Note: the PDK is modified. The flow below ran on ASAP7 with modified .lib files, in which the cells' delays, pin capacitances and power were randomly rescaled. The results are therefore not those of the original ASAP7. The other PDK files (.lef, .gds, wire RC) are unchanged.

**config.mk**
```make
export PLATFORM = asap7
export DESIGN_NAME = find_extreme_flat
export DESIGN_NICKNAME = d
export VERILOG_FILES = /design/src/rtl/find_extreme_pkg.sv /design/src/rtl/find_extreme_if.sv /design/src/rtl/find_extreme_cmp.sv /design/src/rtl/find_extreme.sv /design/src/flat_wrapper.sv
export SDC_FILE = /design/constraint.sdc
export NUM_CORES = 1
export LEC_CHECK = 0
export ABC_AREA = 1
export BC_NLDM_LIB_FILES = /design/modified/asap7sc7p5t_AO_RVT_FF_nldm_211120.lib /design/modified/asap7sc7p5t_INVBUF_RVT_FF_nldm_220122.lib /design/modified/asap7sc7p5t_OA_RVT_FF_nldm_211120.lib /design/modified/asap7sc7p5t_SIMPLE_RVT_FF_nldm_211120.lib /design/modified/asap7sc7p5t_SEQ_RVT_FF_nldm_220123.lib
export BUFFER_PORTS_ARGS = -buffer_cell BUFx2_ASAP7_75t_R
export CORE_ASPECT_RATIO = 1.4
export CORE_MARGIN = 1
export CORE_UTILIZATION = 55
export CORNER = BC
export DETAILED_ROUTE_END_ITERATION = 6
export PLACE_DENSITY = 0.83
export SETUP_SLACK_MARGIN = 5.0
export SLEW_MARGIN = 25
export SYNTH_ARGS = -nofsm -noshare
export SYNTH_HDL_FRONTEND = slang
export SYNTH_SLANG_ARGS = --single-unit
```
**constraint.sdc**
```tcl
# times in ps, capacitances in fF
create_clock -name clk -period 400 [get_ports clk]
set_input_delay 40 -clock clk [delete_from_list [all_inputs] [get_ports clk]]
set_output_delay 40 -clock clk [all_outputs]
set_load 1 [all_outputs]
```
**src/rtl/find_extreme_pkg.sv**
```systemverilog
// find_extreme_pkg: shared types and default widths for the extreme finder.
//   state_t : FSM states IDLE, ACTIVE, DONE
//   mode_t  : MODE_MAX (0) / MODE_MIN (1)
//   DEF_WIDTH, DEF_IDX_W : default sample and index widths
package find_extreme_pkg;
    typedef enum logic [1:0] {IDLE, ACTIVE, DONE} state_t;
    typedef enum logic {MODE_MAX = 1'b0, MODE_MIN = 1'b1} mode_t;
    localparam int DEF_WIDTH = 8;
    localparam int DEF_IDX_W = 8;
endpackage

```
**src/rtl/find_extreme_if.sv**
```systemverilog
// find_extreme_if: sample stream in, running extreme result out.
//   master : start, mode, in_valid, in_data driven; result signals observed
//   slave  : the finder itself
interface find_extreme_if
    import find_extreme_pkg::*;
#(
    parameter int WIDTH = DEF_WIDTH,
    parameter int IDX_W = DEF_IDX_W
);
    logic             start;
    logic             mode;
    logic             in_valid;
    logic [WIDTH-1:0] in_data;
    logic [WIDTH-1:0] ext_value;
    logic [IDX_W-1:0] ext_idx;
    logic [IDX_W-1:0] sample_cnt;
    logic             result_valid;
    logic             busy;
    logic             done;
    modport master (
        output start, mode, in_valid, in_data,
        input  ext_value, ext_idx, sample_cnt, result_valid, busy, done
    );
    modport slave (
        input  start, mode, in_valid, in_data,
        output ext_value, ext_idx, sample_cnt, result_valid, busy, done
    );
endinterface

```
**src/rtl/find_extreme_cmp.sv**
```systemverilog
// extreme_cmp: combinational "a strictly beats b" test for max or min mode.
//   a, b   : candidate sample and current extreme
//   mode   : MODE_MAX / MODE_MIN
//   better : a is strictly greater (max) or strictly smaller (min) than b
// Signed two's-complement compare when FIND_EXTREME_SIGNED_EN is defined,
// unsigned otherwise.
module extreme_cmp
    import find_extreme_pkg::*;
#(
    parameter int WIDTH = DEF_WIDTH
) (
    input  logic [WIDTH-1:0] a,
    input  logic [WIDTH-1:0] b,
    input  mode_t            mode,
    output logic             better
);
`ifdef FIND_EXTREME_SIGNED_EN
    assign better = (mode == MODE_MIN) ? ($signed(a) < $signed(b)) : ($signed(a) > $signed(b));
`else
    assign better = (mode == MODE_MIN) ? (a < b) : (a > b);
`endif
endmodule

```
**src/rtl/find_extreme.sv**
```systemverilog
// find_extreme: tracks the running max/min of a start-framed sample stream,
// with the index of the winning sample and a saturating sample count.
//   clk, rst : clock, synchronous active-low reset
//   bus      : find_extreme_if.slave (start/mode/in_valid/in_data in;
//              ext_value/ext_idx/sample_cnt/result_valid/busy/done out)
// FIND_EXTREME_SIGNED_EN selects signed comparison (see extreme_cmp).
module find_extreme
    import find_extreme_pkg::*;
#(
    parameter int WIDTH = DEF_WIDTH,
    parameter int IDX_W = DEF_IDX_W
) (
    input  logic          clk,
    input  logic          rst,
    find_extreme_if.slave bus
);
    localparam logic [IDX_W-1:0] CNT_MAX = '1;
    localparam logic [IDX_W-1:0] CNT_ONE = IDX_W'(1);

    state_t           state, state_nx;
    mode_t            mode_q;
    logic [WIDTH-1:0] val_q;
    logic [IDX_W-1:0] idx_q, cnt_q;
    logic             rv_q;
    logic             entry, accept, first, better;

    assign entry  = (state == IDLE) && bus.start;
    assign accept = bus.start && bus.in_valid && (state != DONE);
    // The first accepted sample loads unconditionally; registers cleared on
    // entry may still hold the previous sequence in the entry cycle.
    assign first  = entry || !rv_q;

    extreme_cmp #(.WIDTH(WIDTH)) u_cmp (
        .a      (bus.in_data),
        .b      (val_q),
        .mode   (mode_q),
        .better (better)
    );

    always_comb begin
        state_nx = state;
        state_nx = (state == IDLE && bus.start)    ? ACTIVE :
                   (state == ACTIVE && !bus.start) ? DONE   :
                   (state == DONE)                 ? IDLE   : state;
    end

    always_ff @(posedge clk) begin
        if (!rst) begin
            state  <= IDLE;
            mode_q <= MODE_MAX;
            val_q  <= '0;
            idx_q  <= '0;
            cnt_q  <= '0;
            rv_q   <= 1'b0;
        end else begin
            state <= state_nx;
            if (entry) begin
                mode_q <= mode_t'(bus.mode);
                val_q  <= '0;
                idx_q  <= '0;
                cnt_q  <= '0;
                rv_q   <= 1'b0;
            end
            if (accept && first) begin
                val_q <= bus.in_data;
                idx_q <= '0;
                cnt_q <= CNT_ONE;
                rv_q  <= 1'b1;
            end else if (accept) begin
                // cnt_q is this sample's index; once saturated it pins at max.
                if (better) begin
                    val_q <= bus.in_data;
                    idx_q <= cnt_q;
                end
                cnt_q <= (cnt_q == CNT_MAX) ? cnt_q : cnt_q + 1'b1;
            end
        end
    end

    assign bus.ext_value    = val_q;
    assign bus.ext_idx      = idx_q;
    assign bus.sample_cnt   = cnt_q;
    assign bus.result_valid = rv_q;
    assign bus.busy         = (state == ACTIVE);
    assign bus.done         = (state == DONE);
endmodule

```
**src/flat_wrapper.sv**
```systemverilog
// flat-port wrapper written by rule: the top's interface ports become plain ports
module find_extreme_flat import find_extreme_pkg::*;
#(
    parameter int WIDTH = DEF_WIDTH,
    parameter int IDX_W = DEF_IDX_W
)
  (clk, rst, bus_start, bus_mode, bus_in_valid, bus_in_data, bus_ext_value, bus_ext_idx, bus_sample_cnt, bus_result_valid, bus_busy, bus_done);
  find_extreme_if #(.WIDTH(WIDTH), .IDX_W(IDX_W)) bus_i ();
  input  logic clk;
  input  logic rst;
  input wire logic [$bits(bus_i.start)-1:0] bus_start;
  input wire logic [$bits(bus_i.mode)-1:0] bus_mode;
  input wire logic [$bits(bus_i.in_valid)-1:0] bus_in_valid;
  input wire logic [$bits(bus_i.in_data)-1:0] bus_in_data;
  output wire logic [$bits(bus_i.ext_value)-1:0] bus_ext_value;
  output wire logic [$bits(bus_i.ext_idx)-1:0] bus_ext_idx;
  output wire logic [$bits(bus_i.sample_cnt)-1:0] bus_sample_cnt;
  output wire logic [$bits(bus_i.result_valid)-1:0] bus_result_valid;
  output wire logic [$bits(bus_i.busy)-1:0] bus_busy;
  output wire logic [$bits(bus_i.done)-1:0] bus_done;
  assign bus_i.start = bus_start;
  assign bus_i.mode = bus_mode;
  assign bus_i.in_valid = bus_in_valid;
  assign bus_i.in_data = bus_in_data;
  assign bus_ext_value = bus_i.ext_value;
  assign bus_ext_idx = bus_i.ext_idx;
  assign bus_sample_cnt = bus_i.sample_cnt;
  assign bus_result_valid = bus_i.result_valid;
  assign bus_busy = bus_i.busy;
  assign bus_done = bus_i.done;
  find_extreme #(.WIDTH(WIDTH), .IDX_W(IDX_W)) u_core (.clk(clk), .rst(rst), .bus(bus_i));
endmodule
```
**asap7_excerpts/config.mk**
```make
# From asap7/config.mk (excerpt)
# The design's config.mk overrides what is set with ?=.
export DONT_USE_CELLS          = *x1p*_ASAP7* *xp*_ASAP7*
export DONT_USE_CELLS          += SDF* ICG*
export PLACE_DENSITY ?= 0.60
export MIN_ROUTING_LAYER       ?= M2
export MIN_CLK_ROUTING_LAYER   ?= M4
export MAX_ROUTING_LAYER       ?= M7
```
**asap7_excerpts/tech.lef**
```lef
# From asap7/lef/asap7_tech_1x_201209.lef (excerpt)
LAYER M2
  TYPE ROUTING ;
  DIRECTION HORIZONTAL ;
  WIDTH 0.018 ;
  PITCH 0.045 0.036 ;
END M2
LAYER M3
  TYPE ROUTING ;
  DIRECTION VERTICAL ;
  PITCH 0.036 ;
  WIDTH 0.018 ;
END M3
LAYER M4
  TYPE ROUTING ;
  DIRECTION HORIZONTAL ;
  PITCH 0.048 ;
  WIDTH 0.024 ;
END M4
LAYER M5
  TYPE ROUTING ;
  DIRECTION VERTICAL ;
  PITCH 0.048 ;
  WIDTH 0.024 ;
END M5
LAYER M6
  TYPE ROUTING ;
  DIRECTION HORIZONTAL ;
  PITCH 0.064 ;
  WIDTH 0.032 ;
END M6
LAYER M7
  TYPE ROUTING ;
  DIRECTION VERTICAL ;
  PITCH 0.064 ;
  WIDTH 0.032 ;
  TYPE ROUTING ;
  DIRECTION VERTICAL ;
END M7
# From asap7/lef/asap7sc7p5t_28_R_1x_220121a.lef (excerpt)
SITE asap7sc7p5t
  CLASS CORE ;
  SIZE 0.054 BY 0.270 ;
END asap7sc7p5t
```
**asap7_excerpts/setRC.tcl**
```tcl
# From asap7/setRC.tcl (excerpt)
# kohm/um and fF/um, for estimates until the routed wires are extracted.
set_layer_rc -layer M2 -resistance 4.62311E-02 -capacitance 1.84542E-01
set_layer_rc -layer M3 -resistance 3.63251E-02 -capacitance 1.53955E-01
set_layer_rc -layer M4 -resistance 2.03083E-02 -capacitance 1.89434E-01
set_layer_rc -layer M5 -resistance 1.93005E-02 -capacitance 1.71593E-01
set_layer_rc -layer M6 -resistance 1.18619E-02 -capacitance 1.76146E-01
set_layer_rc -layer M7 -resistance 1.25311E-02 -capacitance 1.47030E-01
set_wire_rc -signal -resistance 3.23151E-02 -capacitance 1.73323E-01
set_wire_rc -clock -resistance 5.13971E-02 -capacitance 1.44549E-01
```
**asap7_excerpts/modified/cells.lib**
```liberty
/* modified .lib: these are not the original PDK's values */
/* An excerpt, not the whole library; the values are the modified ones that the flow read. It holds,
   for a selection of cell families, the type with the most total area after synthesis (run 1). It
   also covers part of the worst setup path after synthesis (run 1). Delay tables are given for some
   arcs of that path, cut to the rows and columns near its slews and loads. Where several tables fit
   an arc's edges, the slowest sets its delay; tables that set no delay on this path are left out.
   The other tables are samples, cut to their first index points. Units and nominal conditions, the
   same in each file, are given once. Everything else is left out. */
/* /design/modified/asap7sc7p5t_AO_RVT_FF_nldm_211120.lib (modified) */
library (asap7sc7p5t_AO_RVT_FF_nldm_211120) {
  delay_model : table_lookup;
  capacitive_load_unit (1,ff);
  leakage_power_unit : "1pW";
  time_unit : "1ps";
  voltage_unit : "1V";
  input_threshold_pct_fall : 50;
  input_threshold_pct_rise : 50;
  nom_voltage : 0.77;
  output_threshold_pct_fall : 50;
  output_threshold_pct_rise : 50;
  slew_lower_threshold_pct_fall : 10;
  slew_lower_threshold_pct_rise : 10;
  slew_upper_threshold_pct_fall : 90;
  slew_upper_threshold_pct_rise : 90;
  lu_table_template (delay_template_7x7_x1) {
    variable_1 : input_net_transition;
    variable_2 : total_output_net_capacitance;
  }
  cell (AOI21x1_ASAP7_75t_R) {
    area : 0.11664;
    leakage_power () {
      value : 67.0579;
    }
    pin (Y) {
      direction : output;
      function : "(!A1 * !B) + (!A2 * !B)";
      timing () {
        related_pin : "B";
        timing_sense : negative_unate;
        timing_type : combinational;
        when : "(A1 * !A2)";
        cell_rise (delay_template_7x7_x1) {
          index_1 ("20, 40");
          index_2 ("0.36, 0.72, 1.44");
          values ( \
            "14.7707, 16.7087, 20.2279", \
            "18.8959, 21.3928, 26.0185" \
          );
        }
      }
    }
    pin (A1) {
      direction : input;
      capacitance : 1.2026;
    }
    pin (A2) {
      direction : input;
      capacitance : 1.05708;
    }
    pin (B) {
      direction : input;
      capacitance : 1.20437;
    }
  }
}
/* /design/modified/asap7sc7p5t_INVBUF_RVT_FF_nldm_220122.lib (modified) */
library (asap7sc7p5t_INVBUF_RVT_FF_nldm_211120) {
  lu_table_template (delay_template_7x7_x1) {
    variable_1 : input_net_transition;
    variable_2 : total_output_net_capacitance;
  }
  power_lut_template (power_template_7x7_x1) {
    variable_1 : input_transition_time;
    variable_2 : total_output_net_capacitance;
  }
  cell (BUFx6f_ASAP7_75t_R) {
    area : 0.1458;
    leakage_power () {
      value : 247.883;
    }
    pin (Y) {
      direction : output;
      function : "A";
      timing () {
        related_pin : "A";
        timing_sense : positive_unate;
        timing_type : combinational;
        cell_fall (delay_template_7x7_x1) {
          index_1 ("5, 10");
          index_2 ("5.76, 11.52");
          values ( \
            "15.154, 18.2784", \
            "17.0819, 20.2293" \
          );
        }
      }
    }
    pin (A) {
      direction : input;
      capacitance : 0.946544;
    }
  }
  cell (INVx1_ASAP7_75t_R) {
    area : 0.04374;
    leakage_power () {
      value : 25.1145;
    }
    pin (Y) {
      direction : output;
      function : "!A";
      internal_power () {
        related_pin : "A";
        rise_power (power_template_7x7_x1) {
          index_1 ("5, 10, 20");
          index_2 ("0.72, 1.44, 2.88");
          values ( \
            "0.149869, 0.154352, 0.158029", \
            "0.144299, 0.146996, 0.149726", \
            "0.146244, 0.147299, 0.148178" \
          );
        }
      }
    }
    pin (A) {
      direction : input;
      capacitance : 0.711065;
    }
  }
  cell (INVx3_ASAP7_75t_R) {
    area : 0.0729;
    pin (Y) {
      direction : output;
      function : "!A";
      timing () {
        related_pin : "A";
        timing_sense : negative_unate;
        timing_type : combinational;
        cell_rise (delay_template_7x7_x1) {
          index_1 ("10, 20, 40, 80");
          index_2 ("2.88, 5.76");
          values ( \
            "11.0832, 15.2286", \
            "14.4902, 19.9281", \
            "19.3713, 26.6889", \
            "26.0108, 35.9001" \
          );
        }
      }
    }
    pin (A) {
      direction : input;
      capacitance : 2.03783;
    }
  }
}
/* /design/modified/asap7sc7p5t_OA_RVT_FF_nldm_211120.lib (modified) */
library (asap7sc7p5t_OA_RVT_FF_nldm_211120) {
  lu_table_template (delay_template_7x7_x1) {
    variable_1 : input_net_transition;
    variable_2 : total_output_net_capacitance;
  }
  cell (OA21x2_ASAP7_75t_R) {
    area : 0.10206;
    leakage_power () {
      value : 94.7144;
    }
    pin (Y) {
      direction : output;
      function : "(A1 * B) + (A2 * B)";
      timing () {
        related_pin : "B";
        timing_sense : positive_unate;
        timing_type : combinational;
        when : "(A1 * !A2)";
        cell_rise (delay_template_7x7_x1) {
          index_1 ("20, 40, 80");
          index_2 ("1.44, 2.88, 5.76");
          values ( \
            "26.6936, 30.283, 36.4623", \
            "30.6153, 34.2984, 40.5698", \
            "36.2597, 40.0169, 46.3797" \
          );
        }
      }
    }
    pin (A1) {
      direction : input;
      capacitance : 0.587439;
    }
    pin (A2) {
      direction : input;
      capacitance : 0.616065;
    }
    pin (B) {
      direction : input;
      capacitance : 0.604505;
    }
  }
}
/* /design/modified/asap7sc7p5t_SIMPLE_RVT_FF_nldm_211120.lib (modified) */
library (asap7sc7p5t_SIMPLE_RVT_FF_nldm_250407) {
  lu_table_template (delay_template_7x7) {
    variable_1 : input_net_transition;
    variable_2 : total_output_net_capacitance;
  }
  power_lut_template (power_template_7x7) {
    variable_1 : input_transition_time;
    variable_2 : total_output_net_capacitance;
  }
  cell (AND2x2_ASAP7_75t_R) {
    area : 0.08748;
    cell_leakage_power : 58.4893;
    leakage_power () {
      value : 58.4893;
    }
    pin (Y) {
      direction : output;
      function : "(A * B)";
    }
    pin (A) {
      direction : input;
      capacitance : 0.542906;
    }
    pin (B) {
      direction : input;
      capacitance : 0.553931;
    }
  }
  cell (AND3x1_ASAP7_75t_R) {
    area : 0.08748;
    pin (Y) {
      direction : output;
      function : "(A * B * C)";
      timing () {
        related_pin : "A";
        timing_sense : positive_unate;
        timing_type : combinational;
        cell_fall (delay_template_7x7) {
          index_1 ("10, 20");
          index_2 ("0.72, 1.44");
          values ( \
            "15.9027, 18.4702", \
            "19.1308, 21.7918" \
          );
        }
      }
    }
    pin (A) {
      direction : input;
      capacitance : 0.627189;
    }
    pin (B) {
      direction : input;
      capacitance : 0.587949;
    }
    pin (C) {
      direction : input;
      capacitance : 0.6196;
    }
  }
  cell (MAJx2_ASAP7_75t_R) {
    area : 0.13122;
    cell_leakage_power : 99.2873;
    leakage_power () {
      value : 99.2873;
    }
    pin (Y) {
      direction : output;
      function : "(A * B) + (A * C) + (B * C)";
      timing () {
        related_pin : "A";
        timing_sense : positive_unate;
        timing_type : combinational;
        cell_rise (delay_template_7x7) {
          index_1 ("5, 10");
          index_2 ("1.44, 2.88, 5.76");
          values ( \
            "17.0807, 19.7233, 24.2441", \
            "18.5652, 21.2038, 25.7135" \
          );
        }
      }
    }
    pin (A) {
      direction : input;
      capacitance : 0.580878;
    }
    pin (B) {
      direction : input;
      capacitance : 1.10062;
    }
    pin (C) {
      direction : input;
      capacitance : 0.947813;
    }
  }
  cell (NAND2x1_ASAP7_75t_R) {
    area : 0.08748;
    cell_leakage_power : 81.7855;
    leakage_power () {
      value : 81.7855;
    }
    pin (Y) {
      direction : output;
      function : "(!A) + (!B)";
    }
    pin (A) {
      direction : input;
      capacitance : 0.981872;
    }
    pin (B) {
      direction : input;
      capacitance : 0.9833;
    }
  }
  cell (NAND2x2_ASAP7_75t_R) {
    area : 0.1458;
    pin (Y) {
      direction : output;
      function : "(!A) + (!B)";
      timing () {
        related_pin : "B";
        timing_sense : negative_unate;
        timing_type : combinational;
        cell_fall (delay_template_7x7) {
          index_1 ("20, 40");
          index_2 ("1.44, 2.88");
          values ( \
            "12.2622, 16.1725", \
            "14.6643, 19.8888" \
          );
        }
      }
    }
    pin (A) {
      direction : input;
      capacitance : 1.91017;
    }
    pin (B) {
      direction : input;
      capacitance : 2.0218;
    }
  }
  cell (NOR2x1_ASAP7_75t_R) {
    area : 0.08748;
    cell_leakage_power : 45.8729;
    leakage_power () {
      value : 45.8729;
    }
    pin (Y) {
      direction : output;
      function : "(!A * !B)";
      internal_power () {
        related_pin : "B";
        rise_power (power_template_7x7) {
          index_1 ("5, 10, 20");
          index_2 ("0.72, 1.44");
          values ( \
            "0.571121, 0.58432", \
            "0.556447, 0.567393", \
            "0.553854, 0.559408" \
          );
        }
      }
    }
    pin (A) {
      direction : input;
      capacitance : 1.06765;
    }
    pin (B) {
      direction : input;
      capacitance : 1.08211;
    }
  }
  cell (NOR2x2_ASAP7_75t_R) {
    area : 0.1458;
    pin (Y) {
      direction : output;
      function : "(!A * !B)";
      timing () {
        related_pin : "B";
        timing_sense : negative_unate;
        timing_type : combinational;
        cell_rise (delay_template_7x7) {
          index_1 ("5, 10, 20");
          index_2 ("5.76, 11.52");
          values ( \
            "11.2836, 18.3865", \
            "12.7339, 19.8604", \
            "15.713, 22.876" \
          );
        }
      }
    }
    pin (A) {
      direction : input;
      capacitance : 2.06614;
    }
    pin (B) {
      direction : input;
      capacitance : 2.18205;
    }
  }
  cell (XNOR2x2_ASAP7_75t_R) {
    area : 0.16038;
    cell_leakage_power : 104.968;
    leakage_power () {
      value : 104.968;
    }
    pin (Y) {
      direction : output;
      function : "(A * B) + (!A * !B)";
      timing () {
        related_pin : "A";
        timing_sense : non_unate;
        timing_type : combinational;
        cell_rise (delay_template_7x7) {
          index_1 ("5, 10");
          index_2 ("1.44, 2.88, 5.76");
          values ( \
            "20.3206, 22.5426, 26.532", \
            "21.4529, 23.6802, 27.6656" \
          );
        }
      }
    }
    pin (A) {
      direction : input;
      capacitance : 0.941549;
    }
    pin (B) {
      direction : input;
      capacitance : 0.882476;
    }
  }
}
/* /design/modified/asap7sc7p5t_SEQ_RVT_FF_nldm_220123.lib (modified) */
library (asap7sc7p5t_SEQ_RVT_FF_nldm_220123) {
  lu_table_template (delay_template_7x7) {
    variable_1 : input_net_transition;
    variable_2 : total_output_net_capacitance;
  }
  power_lut_template (passive_power_template_7x1) {
    variable_1 : input_transition_time;
  }
  cell (DFFHQNx1_ASAP7_75t_R) {
    area : 0.2916;
    leakage_power () {
      value : 90.4188;
    }
    pin (QN) {
      direction : output;
      function : "IQN";
      timing () {
        related_pin : "CLK";
        timing_sense : non_unate;
        timing_type : rising_edge;
        cell_fall (delay_template_7x7) {
          index_1 ("5, 10");
          index_2 ("2.88, 5.76");
          values ( \
            "50.7099, 61.5191", \
            "52.5759, 63.3839" \
          );
        }
      }
    }
    pin (CLK) {
      direction : input;
      capacitance : 0.375847;
      internal_power () {
        when : "(!D * !QN)";
        fall_power (passive_power_template_7x1) {
          index_1 ("5, 10");
          values ( \
            "0.751836, 0.745767" \
          );
        }
      }
    }
    pin (D) {
      direction : input;
      capacitance : 0.447372;
    }
    ff (IQN,IQNN) {
      clocked_on : "CLK";
      next_state : "!D";
    }
  }
}
```
# results with the modified .lib
After elaboration in Yosys (flattened, before gate mapping)
Cells that the tools add are included.
{ "classes": {"addsub": 1, "n_mul": 0, "div": 0, "n_lt_le_gt_ge": 2, "eq_ne": 6, "shift": 0, "n_mux": 17, "bitwise": 1, "n_reduce_logical": 18} }
{ "ops": {"columns": ["op", "n"], "rows": [
  ["8-bit two-way mux", 10],
  ["8-bit by 1-bit adder with 8-bit output, second input constant", 1],
  ["8-bit == test, second input constant", 1],
  ["8-bit greater-than comparator", 1],
  ["8-bit < comparator", 1],
  ["2-bit nonzero test", 3],
  ["3-bit nonzero test", 2],
  ["1-bit logical AND", 5],
  ["1-bit two-way mux", 5],
  ["2-bit two-way mux", 2],
  ["2-bit != test, second input constant", 2],
  ["2-bit AND reduction", 2],
  ["2-bit OR reduction", 2],
  ["3-bit != test, second input constant", 1],
  ["2-bit by 1-bit == test with 1-bit output, second input constant", 1],
  ["2-bit == test, second input constant", 1],
  ["1-bit logical NOT", 2],
  ["2-bit logical NOT", 1],
  ["1-bit logical OR", 1],
  ["1-bit NOT", 1]
]} }
{ "totals": {"reg_bits": 28, "latchBits": 0, "ram_bits": 0, "romBits": 0, "inputBits": 13, "out_inout_bits": 27, "elab_cells": 53, "memories": 0} }

Logic depth before layout (Yosys ltp)
Gate-level depths: netlist (run 1).
{ "logic_depth": {"depth_word": 6, "depth_mapped": 12, "mapped_depth_nobuf": 11} }

Modules after synthesis
A second synthesis (run 1) with hierarchy kept.
{ "hier_totals": {"cells_unflattened": 237, "hier_area_um2": 28.708} }
{ "by_module_without_submodules": {"columns": ["mod", "n_inst", "cells_each", "area_each_um2", "seq_area_each_um2"], "rows": [
  ["find_extreme", 1, 191, 23.867, 8.165],
  ["extreme_cmp", 1, 46, 4.841, 0.000]
]} }

Worst setup path before layout (run 1)
Ideal clock, no wire load.
{ "synth_timing": {"kind": "register to register", "from": "register u_core.state[1]", "to": "register u_core.cnt_q[6], in the netlist u_core.bus.sample_cnt[6]", "setup_ps": 18.6, "arrival_ps": 226.5, "required_ps": 381.4, "setup_slack_ps": 154.8, "stages_incl_launch_ff": 11, "path_buffers": 1, "period_less_slack_ps": 245.2, "path_cell_list": "DFFHQNx1 -> INVx3 -> NAND2x2 -> AND3x1 -> BUFx6f -> INVx5 -> NOR2x2 -> NOR2x2 -> INVx6 -> AOI21x1 -> OA21x2"} }
{ "synth_between": {"elab_chain_cells": 5, "elab_cells_between_ends": 11, "classes_between": "eq/ne (2); mux (1); reduce/logical (8)"} }
{ "synth_rtl": {"columns": ["element", "line_no", "source"], "rows": [
  ["start: declaration", "find_extreme.sv:20", "state_t state, state_nx;"],
  ["start signal: assignment", "find_extreme.sv:56", "state <= state_nx;"],
  ["parallel branches: the longest is 5 deep, another holds 2-bit != test", null, null],
  ["end signal: assignment", "find_extreme.sv:75", "cnt_q <= (cnt_q == CNT_MAX) ? cnt_q : cnt_q + 1'b1;"],
  ["end: declaration", "find_extreme.sv:23", "logic [IDX_W-1:0] idx_q, cnt_q;"]
]} }
Parallel ways; which one is timed is not known.
A chain may end at the register's enable or synchronous reset.

Worst setup path in the final report (run 1)
Ends and elaborated chain as after synthesis.

Cells and area after synthesis (run 1), for the excerpt's cell types
{ "synth_cell_usage": {"columns": ["cell", "n", "area_um2"], "rows": [
  ["DFFHQNx1", 28, 8.165],
  ["NOR2x1", 59, 5.161],
  ["INVx1", 36, 1.575],
  ["AND2x2", 13, 1.137],
  ["OA21x2", 9, 0.919],
  ["XNOR2x2", 5, 0.802],
  ["NAND2x1", 7, 0.612],
  ["BUFx6f", 4, 0.583],
  ["NOR2x2", 4, 0.583],
  ["AND3x1", 6, 0.525],
  ["NAND2x2", 3, 0.437],
  ["MAJx2", 3, 0.394],
  ["AOI21x1", 2, 0.233],
  ["INVx3", 1, 0.073],
  ["types not in the excerpt (15)", 57, 8.165],
  ["total", 237, 29.364]
]} }

Worst setup path after synthesis (run 1), arc by arc
Ideal clock, no wire load.
{ "synth_path_start": {"kind": "register to register", "launch_clk_at_ps": 0.0} }
{ "synth_arcs": {"columns": ["cell", "arc", "edges", "input_slew_ps", "output_load_fF", "arc_delay_ps", "out_arrival_ps"], "rows": [
  ["DFFHQNx1", "CLK to QN", "rise to fall", 0.0, 3.50, 51.2, 51.2],
  ["INVx3", "A to Y", "fall to rise", 33.8, 3.61, 19.6, 70.7],
  ["NAND2x2", "B to Y", "rise to fall", 23.6, 1.75, 13.6, 84.3],
  ["AND3x1", "A to Y", "fall to fall", 18.2, 0.94, 19.4, 103.7],
  ["BUFx6f", "A to Y", "fall to fall", 9.8, 8.26, 18.4, 122.1],
  ["INVx5", "A to Y", "fall to rise", 11.9, 7.95, 14.7, 136.8],
  ["NOR2x2", "B to Y", "rise to fall", 19.4, 3.74, 12.0, 148.8],
  ["NOR2x2", "B to Y", "fall to rise", 15.5, 7.04, 16.0, 164.8],
  ["INVx6", "A to Y", "rise to fall", 24.0, 13.22, 20.1, 184.9],
  ["AOI21x1", "B to Y", "fall to rise", 25.6, 0.60, 17.4, 202.3],
  ["OA21x2", "B to Y", "rise to rise", 20.2, 0.45, 24.3, 226.5]
]} }
{ "synth_capture": {"arrival_ps": 226.5, "required_ps": 381.4, "setup_slack_ps": 154.8} }

# results with the modified .lib
==> impl_metrics.json, run 1 <==
{
  "clk_latency_ps": 39,
  "share_of_layout_cells_above_drive_strength_1_pct": 35.21,
  "hpwlAfterDp_um": 328.2,
  "ys_warns": 1,
  "placement.io_buffers": 39,
  "synth_sequential_area_ratio_pct": 27.81,
  "wire_length_of_the_first_global_routing_pass_um": 722,
  "critPathKind": "flip-flop to flip-flop",
  "timing.max_slew.rel_slack_pct": 71.23,
  "outcome": "finished, final reports clean",
  "vias": 1725,
  "maxCapViolCount": 0,
  "cts_resized": 0,
  "gpl.final_weighted_congestion": 0.5303,
  "floorplan.initialDensity_pct": 57.49,
  "first_iter_violations": 35,
  "die-area_um2": 87.02,
  "power_per_cell_area_nw_per_um2": 7525,
  "worst_slack_ps": 88.86,
  "class_of_the_most_critical_hold_timing_path": "primary input to flip-flop",
  "remaining_drc_errors": 0,
  "chipHeight_um": 10.65,
  "grt.total_usage_pct": 6.267,
  "fmax_mhz": 3214,
  "width_of_the_die_um": 8.175,
  "endpoint_kind": "flip-flop",
  "fillCellCount": 302,
  "final_period_minus_worst_setup_slack_ps": 311.1,
  "p_leak_nw": 15.35,
  "grt_start_max_net_pins": 26,
  "cts-root-to-sink-buffers": 2,
  "detailedPlace.worstSlack_ps": 84.59,
  "cp_data_arrival_time_ps": 352,
  "firstDrtPassIters": 2,
  "synthArstFlopShare_pct": 0,
  "maxSlewViolCount": 0,
  "via_per_inst": 5.243,
  "worst_setup_hold_path_clk_slew_ps": 32,
  "grt-ovfl-total": 0,
  "report.final.setup_viol": 0,
  "cts_hold_buffers": 0,
  "fp.coreArea_um2": 51.07,
  "vdd_ir_drop_max_mv": 2.131,
  "postCtsSetupRepairBufs": 0,
  "placementRows": 31,
  "fin_crit_sh_pct": 77.78,
  "skew_ps": 3.059,
  "drt-wirelength-per-cell_um": 1.255,
  "synth-main-ff-cell": "DFFHQNx1_ASAP7_75t_R",
  "nNetsFinal": 281,
  "postSynthCellCount": 237,
  "syn_area_um2": 29.36,
  "cts_made_buffers": 3,
  "htree_levels": 1,
  "wirelength_um": 413,
  "antenna_cells_inserted": 0,
  "cp_max_fo": 12,
  "synth_area_per_cell_um2": 0.1239,
  "grt_pass1_vias": 1759,
  "startpoint_type": "flip-flop",
  "hold_ws_ps": 12.27,
  "syn2layout_area_growth_pct": 11.67,
  "synth.lib_cells_used.distinct": 29,
  "required_ps": 441,
  "cts_tree": "done",
  "setup_total_negative_slack_ps": 0,
  "syn-num-nets": 250,
  "clock_sink_count": 28,
  "antenna_violating_nets_post_route": 0,
  "rsz0062_at_grt": "no",
  "io_pins": 40,
  "synth_seq_cells": 28,
  "hold_viol": 0,
  "root_buf_cell": "BUFx2_ASAP7_75t_R",
  "timing_worst_slew_pin_value_ps": 92.05
}
-- sequential cells by signal, summed over array words and instances, names as in the netlist --
register                 flops
u_core.bus.result_valid      1
u_core.bus.sample_cnt        8
u_core.bus.ext_value         8
u_core.bus.ext_idx           8
u_core.state                 2
u_core.mode_q                1
-- worst max-delay path: stages (launching register included) --
cell	delay, ps
DFFHQNx1_ASAP7_75t_R	63
INVx3_ASAP7_75t_R	18
NAND2x2_ASAP7_75t_R	19
AND3x1_ASAP7_75t_R	60
INVx5_ASAP7_75t_R	26
NOR2x2_ASAP7_75t_R	35
NOR2x2_ASAP7_75t_R	24
INVx6_ASAP7_75t_R	26
AOI21x1_ASAP7_75t_R	14
OA21x2_ASAP7_75t_R	24
-- area by class of cell --
| cell class | count | area [µm²] | area share [%] |
|---|---|---|---|
| tap | 62 | 1.808 | 5.514 |
| multi-input combinational | 153 | 17.48 | 53.31 |
| inverter | 41 | 2.041 | 6.225 |
| sequential | 28 | 8.165 | 24.90 |
| clock buffer | 3 | 0.2187 | 0.6670 |
| timing repair buffer | 41 | 3.018 | 9.204 |
| clock inverter | 1 | 0.05832 | 0.1779 |
-- layout by cell type (no fill, tap or decap), types with 4 or more instances in the layout --
cell	instances
NAND2x1_ASAP7_75t_R	7
NOR2x1_ASAP7_75t_R	59
BUFx2_ASAP7_75t_R	42
XNOR2x2_ASAP7_75t_R	5
AND3x1_ASAP7_75t_R	6
DFFHQNx1_ASAP7_75t_R	28
OA21x2_ASAP7_75t_R	9
NOR3x1_ASAP7_75t_R	28
AND2x2_ASAP7_75t_R	13
NOR2x2_ASAP7_75t_R	4
XOR2x2_ASAP7_75t_R	4
INVx1_ASAP7_75t_R	36
-- cells in the mapped netlist, types with 4 or more instances --
cell type             number  share of area (%)
DFFHQNx1_ASAP7_75t_R      28                 28
AND2x2_ASAP7_75t_R        13                3.9
NOR2x1_ASAP7_75t_R        59                 18
XOR2x2_ASAP7_75t_R         4                2.2
NOR3x1_ASAP7_75t_R        28                 15
BUFx2_ASAP7_75t_R          5                1.2
BUFx3_ASAP7_75t_R          4                1.2
BUFx6f_ASAP7_75t_R         4                2.0
AND3x1_ASAP7_75t_R         6                1.8
NOR2x2_ASAP7_75t_R         4                2.0
OA21x2_ASAP7_75t_R         9                3.1
NAND2x1_ASAP7_75t_R        7                2.1
INVx1_ASAP7_75t_R         36                5.4
XNOR2x2_ASAP7_75t_R        5                2.7
-- final timing paths --
kind | start | end | slack [ps] | cells past startpoint
worst min-delay path | bus_in_data[0] | u_core.bus.ext_value[0] | 12 | 3
worst max-delay path | u_core.state[1] | u_core.bus.sample_cnt[6] | 89 | 9
worst max register to register | u_core.state[1] | u_core.bus.sample_cnt[6] | 89 | 9
worst min register to register | u_core.state[0] | u_core.state[1] | 63 | 1
-- logic make-up (layout without fill, tap and decap cells) --
group | count (synthesis) | count (layout) | synth area share (%)
buf+inv | 56 | 86 | 12.66
flops | 28 | 28 | 27.81
compound gates | 19 | 19 | 7.200
xor+xnor | 9 | 9 | 4.916
fa+ha+maj | 3 | 3 | 1.341
simple gates | 122 | 122 | 46.08
-- per-layer routing --
metal	global-route usage (%)	wire (µm)
M2	14.13	177
M7	0	0
M3	12.51	191
M5	2.147	15
M4	1.707	29
M6	0	0
-- per-stage QoR --
step / cell area [µm²] / util (%) / cells / power (mW)
final: 32.79 / 64.20 / 329 / 0.2468
after global routing: 32.79 / 64.20 / 329 / 0.2552
after CTS: 32.79 / 64.20 / 329 / 0.2483
after detailed placement: 32.51 / 63.66 / 325 / 0.2134
after global placement: 32.51 / 63.66 / 325 / 0.2130
after floorplan: 29.36 / - / 237 / 0.2032
-- report_power, final --
part           leakage, nW  switching [mW]  internal, mW  total [mW]
clock network        0.149          0.0257        0.0124      0.0380
logic                 12.5          0.0450        0.0387      0.0837
registers             2.74         0.00758         0.117       0.125
Note: power is estimated with default switching activity, not from simulation.
==> run 2: changes to the inputs <==
==> constraint.sdc (replaced) <==
# times in ps, capacitances in fF
create_clock -name clk -period 294 [get_ports clk]
set_input_delay 29.4 -clock clk [delete_from_list [all_inputs] [get_ports clk]]
set_output_delay 29.4 -clock clk [all_outputs]
set_load 1 [all_outputs]
# results with the modified .lib
==> run 2 against run 1 <==
  * Combinational power up 41%
  * Power increased by 41%
  * Final cell count rose by 2.1%
  * Sequential share of layout area down 0.52 points
  * Largest power group unchanged
  * Non-clock buffer count increased by 7
  * Worst hold slack worse by 11 ps
  * Via count up 4.3%
==> impl_metrics.json, run 2 (synthesis gave the netlist of run 1 again) <==
{
  "cp_data_arrival_time_ps": 298,
  "fillCellCount": 291,
  "hold_viol": 0,
  "endpoint_kind": "flip-flop",
  "via_per_inst": 5.357,
  "outcome": "finished, final reports clean",
  "ff2ff_setup_slack_ps": 28,
  "fmax_mhz": 3756,
  "die-area_um2": 87.02,
  "placementRows": 31,
  "report.final.setup_viol": 0,
  "grt-ovfl-total": 0,
  "final_period_minus_worst_setup_slack_ps": 266.2,
  "antenna_violating_nets_post_route": 0,
  "startpoint_type": "flip-flop",
  "vias": 1800,
  "cts-root-to-sink-buffers": 2,
  "rr_worst_depth": 9,
  "critPathKind": "flip-flop to flip-flop",
  "nNetsFinal": 288,
  "hold-path-cell-count": 3,
  "cts_tree": "done",
  "multi_input_area_um2": 17.48,
  "drt-wirelength-per-cell_um": 1.286,
  "fin_crit_sh_pct": 90.55,
  "mostFrequentLayoutCell": "NOR2x1_ASAP7_75t_R",
  "cts_made_buffers": 3,
  "worst_setup_hold_path_clk_slew_ps": 32,
  "fp.coreArea_um2": 51.07,
  "grt_start_max_net_pins": 19,
  "timing.max_slew.rel_slack_pct": 74.02,
  "timing_worst_slew_pin_value_ps": 83.14,
  "power_per_cell_area_nw_per_um2": 10380,
  "cp_max_fo": 11,
  "skew_ps": 3.042,
  "layout.cells.most_common_list": "NOR2x1_ASAP7_75t_R (59), BUFx2_ASAP7_75t_R (44), INVx1_ASAP7_75t_R (36), NOR3x1_ASAP7_75t_R (28), DFFHQNx1_ASAP7_75t_R (28)",
  "width_of_the_die_um": 8.175,
  "antenna_cells_inserted": 0,
  "gpl.final_weighted_congestion": 0.5229,
  "clock_sink_count": 28,
  "root_buf_cell": "BUFx2_ASAP7_75t_R",
  "grt.total_usage_pct": 6.530,
  "vdd_ir_drop_max_mv": 2.574,
  "p_leak_nw": 15.96,
  "class_of_the_most_critical_hold_timing_path": "primary input to flip-flop",
  "first_iter_violations": 14,
  "clk_latency_ps": 40,
  "io_pins": 40,
  "cts_resized": 0,
  "remaining_drc_errors": 0,
  "chipHeight_um": 10.65,
  "setup_total_negative_slack_ps": 0,
  "hpwlAfterDp_um": 344.6,
  "rsz0062_at_grt": "no",
  "maxCapViolCount": 0,
  "grt_pass1_vias": 1856,
  "layout.area.seq_um2": 8.165,
  "share_of_layout_cells_above_drive_strength_1_pct": 36.86,
  "maxSlewViolCount": 0,
  "firstDrtPassIters": 2,
  "syn2layout_area_growth_pct": 14.05,
  "floorplan.initialDensity_pct": 57.49,
  "wire_length_of_the_first_global_routing_pass_um": 759,
  "postCtsSetupRepairBufs": 0,
  "wirelength_um": 432,
  "placement.io_buffers": 39,
  "htree_levels": 1,
  "required_ps": 326,
  "final_util_pct": 65.57
}
[run 2: cell count changes in the layout (fill, tap and decap cells not counted), sizes merged]
cell	before	now
INV	42	41
BUF	44	52
[run 2: stage by stage]
step / hold slack, ps / instance area (µm²) / instances / worst slack (ps) / power (mW)
finish: 1.483 / 33.49 / 336 / 27.77 / 0.3477
detailed placement: 47.29 / 33.01 / 330 / 28.46 / 0.2940
global placement: 47.12 / 33.01 / 330 / 32.21 / 0.2931
floorplan: 29.98 / 29.36 / 237 / 48.83 / 0.2764
global route: 0.6020 / 33.49 / 336 / 16.52 / 0.3595
CTS: 0.8014 / 33.34 / 334 / 28.70 / 0.3487
[run 2: cell type report]
cell class	count	area share (%)
Timing Repair Buffer	48	10.93
Sequential cell	28	24.38
Multi-Input combinational cell	153	52.20
Inverter	41	6.095
Tap cell	62	5.398
Clock buffer	4	1.001
[run 2: timing repair]
item / in CTS / in global routing
setup endpoints to repair: 0 / 0
hold buffers: 0 / 2
hold endpoints to repair: 0 / 2
[run 2: worst max-delay path, stage by stage (launching register included)]
cell and delay (ps):
DFFHQNx1_ASAP7_75t_R 63, INVx3_ASAP7_75t_R 18, NAND2x2_ASAP7_75t_R 19, AND3x1_ASAP7_75t_R 42
INVx5_ASAP7_75t_R 21, NOR2x2_ASAP7_75t_R 12, BUFx3_ASAP7_75t_R 31, AO21x1_ASAP7_75t_R 27
AOI21x1_ASAP7_75t_R 13, NOR2x1_ASAP7_75t_R 8
[run 2: report_power, final]
part | internal (mW) | switching [mW] | leakage [nW]
clock network | 0.0248 | 0.0348 | 0.207
logic | 0.0558 | 0.0626 | 13.0
registers | 0.160 | 0.0100 | 2.74
total | 0.240 | 0.107 | 16.0
[run 2: path summary, 6_finish.rpt]
path	startpoint	end
worst max-delay path	u_core.state[1]	u_core.bus.sample_cnt[0]
worst min register to register	u_core.state[0]	u_core.state[1]
worst min-delay path	bus_in_data[0]	u_core.bus.ext_value[0]
worst max register to register	u_core.state[1]	u_core.bus.sample_cnt[0]
[run 2: routing by layer]
metal	wire length, µm	share of wire (%)	GRT usage, %	vias to the layer above
M7	0	0	0	-
M6	0	0	0	0
M5	13	3.0	1.847	0
M4	33	7.6	1.802	18
M3	208	48	13.58	74
M2	176	41	14.43	921
M1	-	-	-	787
==> run 3: changes to the inputs <==
--- a/config.mk
+++ b/config.mk
@@ -7,11 +7,12 @@
 export LEC_CHECK = 0
 export ABC_AREA = 1
 export BC_NLDM_LIB_FILES = /design/modified/asap7sc7p5t_AO_RVT_FF_nldm_211120.lib /design/modified/asap7sc7p5t_INVBUF_RVT_FF_nldm_220122.lib /design/modified/asap7sc7p5t_OA_RVT_FF_nldm_211120.lib /design/modified/asap7sc7p5t_SIMPLE_RVT_FF_nldm_211120.lib /design/modified/asap7sc7p5t_SEQ_RVT_FF_nldm_220123.lib
-export BUFFER_PORTS_ARGS = -buffer_cell BUFx2_ASAP7_75t_R
+export BUFFER_PORTS_ARGS = -buffer_cell BUFx4_ASAP7_75t_R
 export CORE_ASPECT_RATIO = 1.4
 export CORE_MARGIN = 1
 export CORE_UTILIZATION = 55
 export CORNER = BC
+export CTS_CLUSTER_SIZE = 24
 export DETAILED_ROUTE_END_ITERATION = 6
 export PLACE_DENSITY = 0.83
 export SETUP_SLACK_MARGIN = 5.0
# results with the modified .lib
==> run 3 against run 2 <==
  * Die area unchanged
  * Sequential share of layout area fell by 0.68 points
  * Utilization grew 1.9 points
  * Non-clock buffer count fell by 1
  * Critical endpoint unchanged
  * First-iteration DRC count increased by 64%
  * Routed wire length is 3.0% lower
  * Highest routed layer unchanged
  * Final cell count shrank 0.30%
  * Global-route usage decreased by 0.21 points
  * Largest power group unchanged
  * Clock power is 12% lower
==> impl_metrics.json, run 3 (synthesis gave the netlist of run 1 again) <==
{
  "outcome": "finished, final reports clean",
  "final_period_minus_worst_setup_slack_ps": 268.1,
  "io_pins": 40,
  "worst_setup_hold_path_clk_slew_ps": 32,
  "postCtsSetupRepairBufs": 0,
  "p_leak_nw": 17.04,
  "gpl.final_weighted_congestion": 0.5330,
  "floorplan.initialDensity_pct": 57.49,
  "setup_total_negative_slack_ps": 0,
  "power_per_cell_area_nw_per_um2": 10100,
  "layout.cells.most_common_list": "NOR2x1_ASAP7_75t_R (59), BUFx4_ASAP7_75t_R (39), INVx1_ASAP7_75t_R (36), NOR3x1_ASAP7_75t_R (28), DFFHQNx1_ASAP7_75t_R (28)",
  "grt_pass1_vias": 1789,
  "worst_slack_ps": 25.95,
  "skew_ps": 2.997,
  "ff2ff_setup_slack_ps": 26,
  "layout.area.seq_um2": 8.165,
  "timing.hold.worst.start": "bus_in_data[5]",
  "reg2reg_to": "u_core.bus.sample_cnt[0]",
  "rsz0062_at_grt": "no",
  "startpoint_type": "flip-flop",
  "placementRows": 31,
  "wirelength_um": 419,
  "grt_start_max_net_pins": 18,
  "cts_resized": 0,
  "htree_levels": 1,
  "die-area_um2": 87.02,
  "chipHeight_um": 10.65,
  "m3_length_um": 191,
  "crit_slowest_cell": "DFFHQNx1_ASAP7_75t_R",
  "route.m4.wl_um": 36,
  "cp_max_fo": 11,
  "grt.total_usage_pct": 6.318,
  "timing_worst_slew_pin_value_ps": 82.80,
  "maxSlewViolCount": 0,
  "placement.io_buffers": 39,
  "remaining_drc_errors": 0,
  "cts_hold_buffers": 0,
  "detailedPlace.worstSlack_ps": 26.77,
  "report.final.setup_viol": 0,
  "cts-root-to-sink-buffers": 2,
  "endpoint_kind": "flip-flop",
  "class_of_the_most_critical_hold_timing_path": "primary input to flip-flop",
  "drt-wirelength-per-cell_um": 1.251,
  "m2_length_um": 175,
  "firstDrtPassIters": 2,
  "clk_latency_ps": 40,
  "maxCapViolCount": 0,
  "hold-path-cell-count": 3,
  "vdd_ir_drop_max_mv": 2.506,
  "mostFrequentLayoutCell": "NOR2x1_ASAP7_75t_R",
  "clock_sink_count": 28,
  "rr_startpoint": "u_core.state[1]",
  "maxUsedRoutingLayer": "M5",
  "critPathKind": "flip-flop to flip-flop",
  "worst_path_largest_cell_delay_ps": 63,
  "required_ps": 324,
  "final_design_area_no_fill_um2": 34.45,
  "min_delay_worst_endpoint": "u_core.bus.ext_value[5]",
  "syn2layout_area_growth_pct": 17.33,
  "fp.coreArea_um2": 51.07,
  "timing.max_slew.rel_slack_pct": 74.12,
  "vias": 1744,
  "fillCellCount": 282,
  "post_dp_cell_area_um2": 34.18,
  "nNetsFinal": 287,
  "rr_worst_depth": 9,
  "cts_tree": "done",
  "antenna_cells_inserted": 0,
  "cp_cell_sequence": "INVx3, NAND2x2, AND3x1, INVx5, NOR2x2, BUFx3, AO21x1, AOI21x1, NOR2x1",
  "cts_made_buffers": 3,
  "cp_data_arrival_time_ps": 298,
  "hold_ws_ps": 5.683,
  "root_buf_cell": "BUFx2_ASAP7_75t_R",
  "fin_crit_sh_pct": 91.18,
  "antenna_violating_nets_post_route": 0,
  "width_of_the_die_um": 8.175,
  "via_per_inst": 5.206,
  "p_total_mw": 0.3479,
  "first_iter_violations": 23,
  "hold_viol": 0,
  "hpwlAfterDp_um": 340.3,
  "grt-ovfl-total": 0,
  "share_of_layout_cells_above_drive_strength_1_pct": 36.63,
  "wire_length_of_the_first_global_routing_pass_um": 726,
  "multi_input_area_um2": 17.48,
  "fmax_mhz": 3731
}
-- run 3: where the power goes --
group	switching, mW	total, mW	internal [mW]
logic	0.0625	0.126	0.0636
registers	0.00976	0.170	0.160
clock network	0.0354	0.0523	0.0168
-- run 3: per-stage QoR --
step | std cells | util, %
global route | 335 | 67.46
floorplan | 237 | -
global placement | 331 | 66.91
detailed placement | 331 | 66.91
finish | 335 | 67.46
CTS | 335 | 67.46
-- run 3: worst max-delay path by stage --
| stage | from | to | slack [ps] |
|---|---|---|---|
| floorplan | u_core.state[1] | u_core.bus.sample_cnt[6] | 49 |
| global placement | u_core.state[1] | u_core.bus.sample_cnt[0] | 32 |
| detailed placement | u_core.state[1] | u_core.bus.sample_cnt[0] | 27 |
| CTS | u_core.state[1] | u_core.bus.sample_cnt[0] | 26 |
| global route | u_core.state[1] | u_core.bus.sample_cnt[0] | 17 |
| finish | u_core.state[1] | u_core.bus.sample_cnt[0] | 26 |
-- run 3: per-layer routing --
metal | GRT usage [%] | vias up
M7 | 0 | -
M3 | 12.62 | 59
M4 | 2.039 | 18
M1 | - | 786
M2 | 13.97 | 881
M6 | 0 | 0
M5 | 2.147 | 0
-- run 3: area by class of cell --
cell class / count / area share (%)
clock buffers: 3 / 0.6348
clock inverters: 1 / 0.1693
inverters: 41 / 5.925
multi-input cells: 153 / 50.74
flip-flops and latches: 28 / 23.70
well taps: 62 / 5.248
repair buffers: 47 / 13.58
-- run 3: worst max-delay path: cells and delay by family (launching register included) --
family / cells / cell delay, ps
compound gates: 2 / 40
buf+inv: 3 / 70
simple gates: 4 / 82
flops: 1 / 63
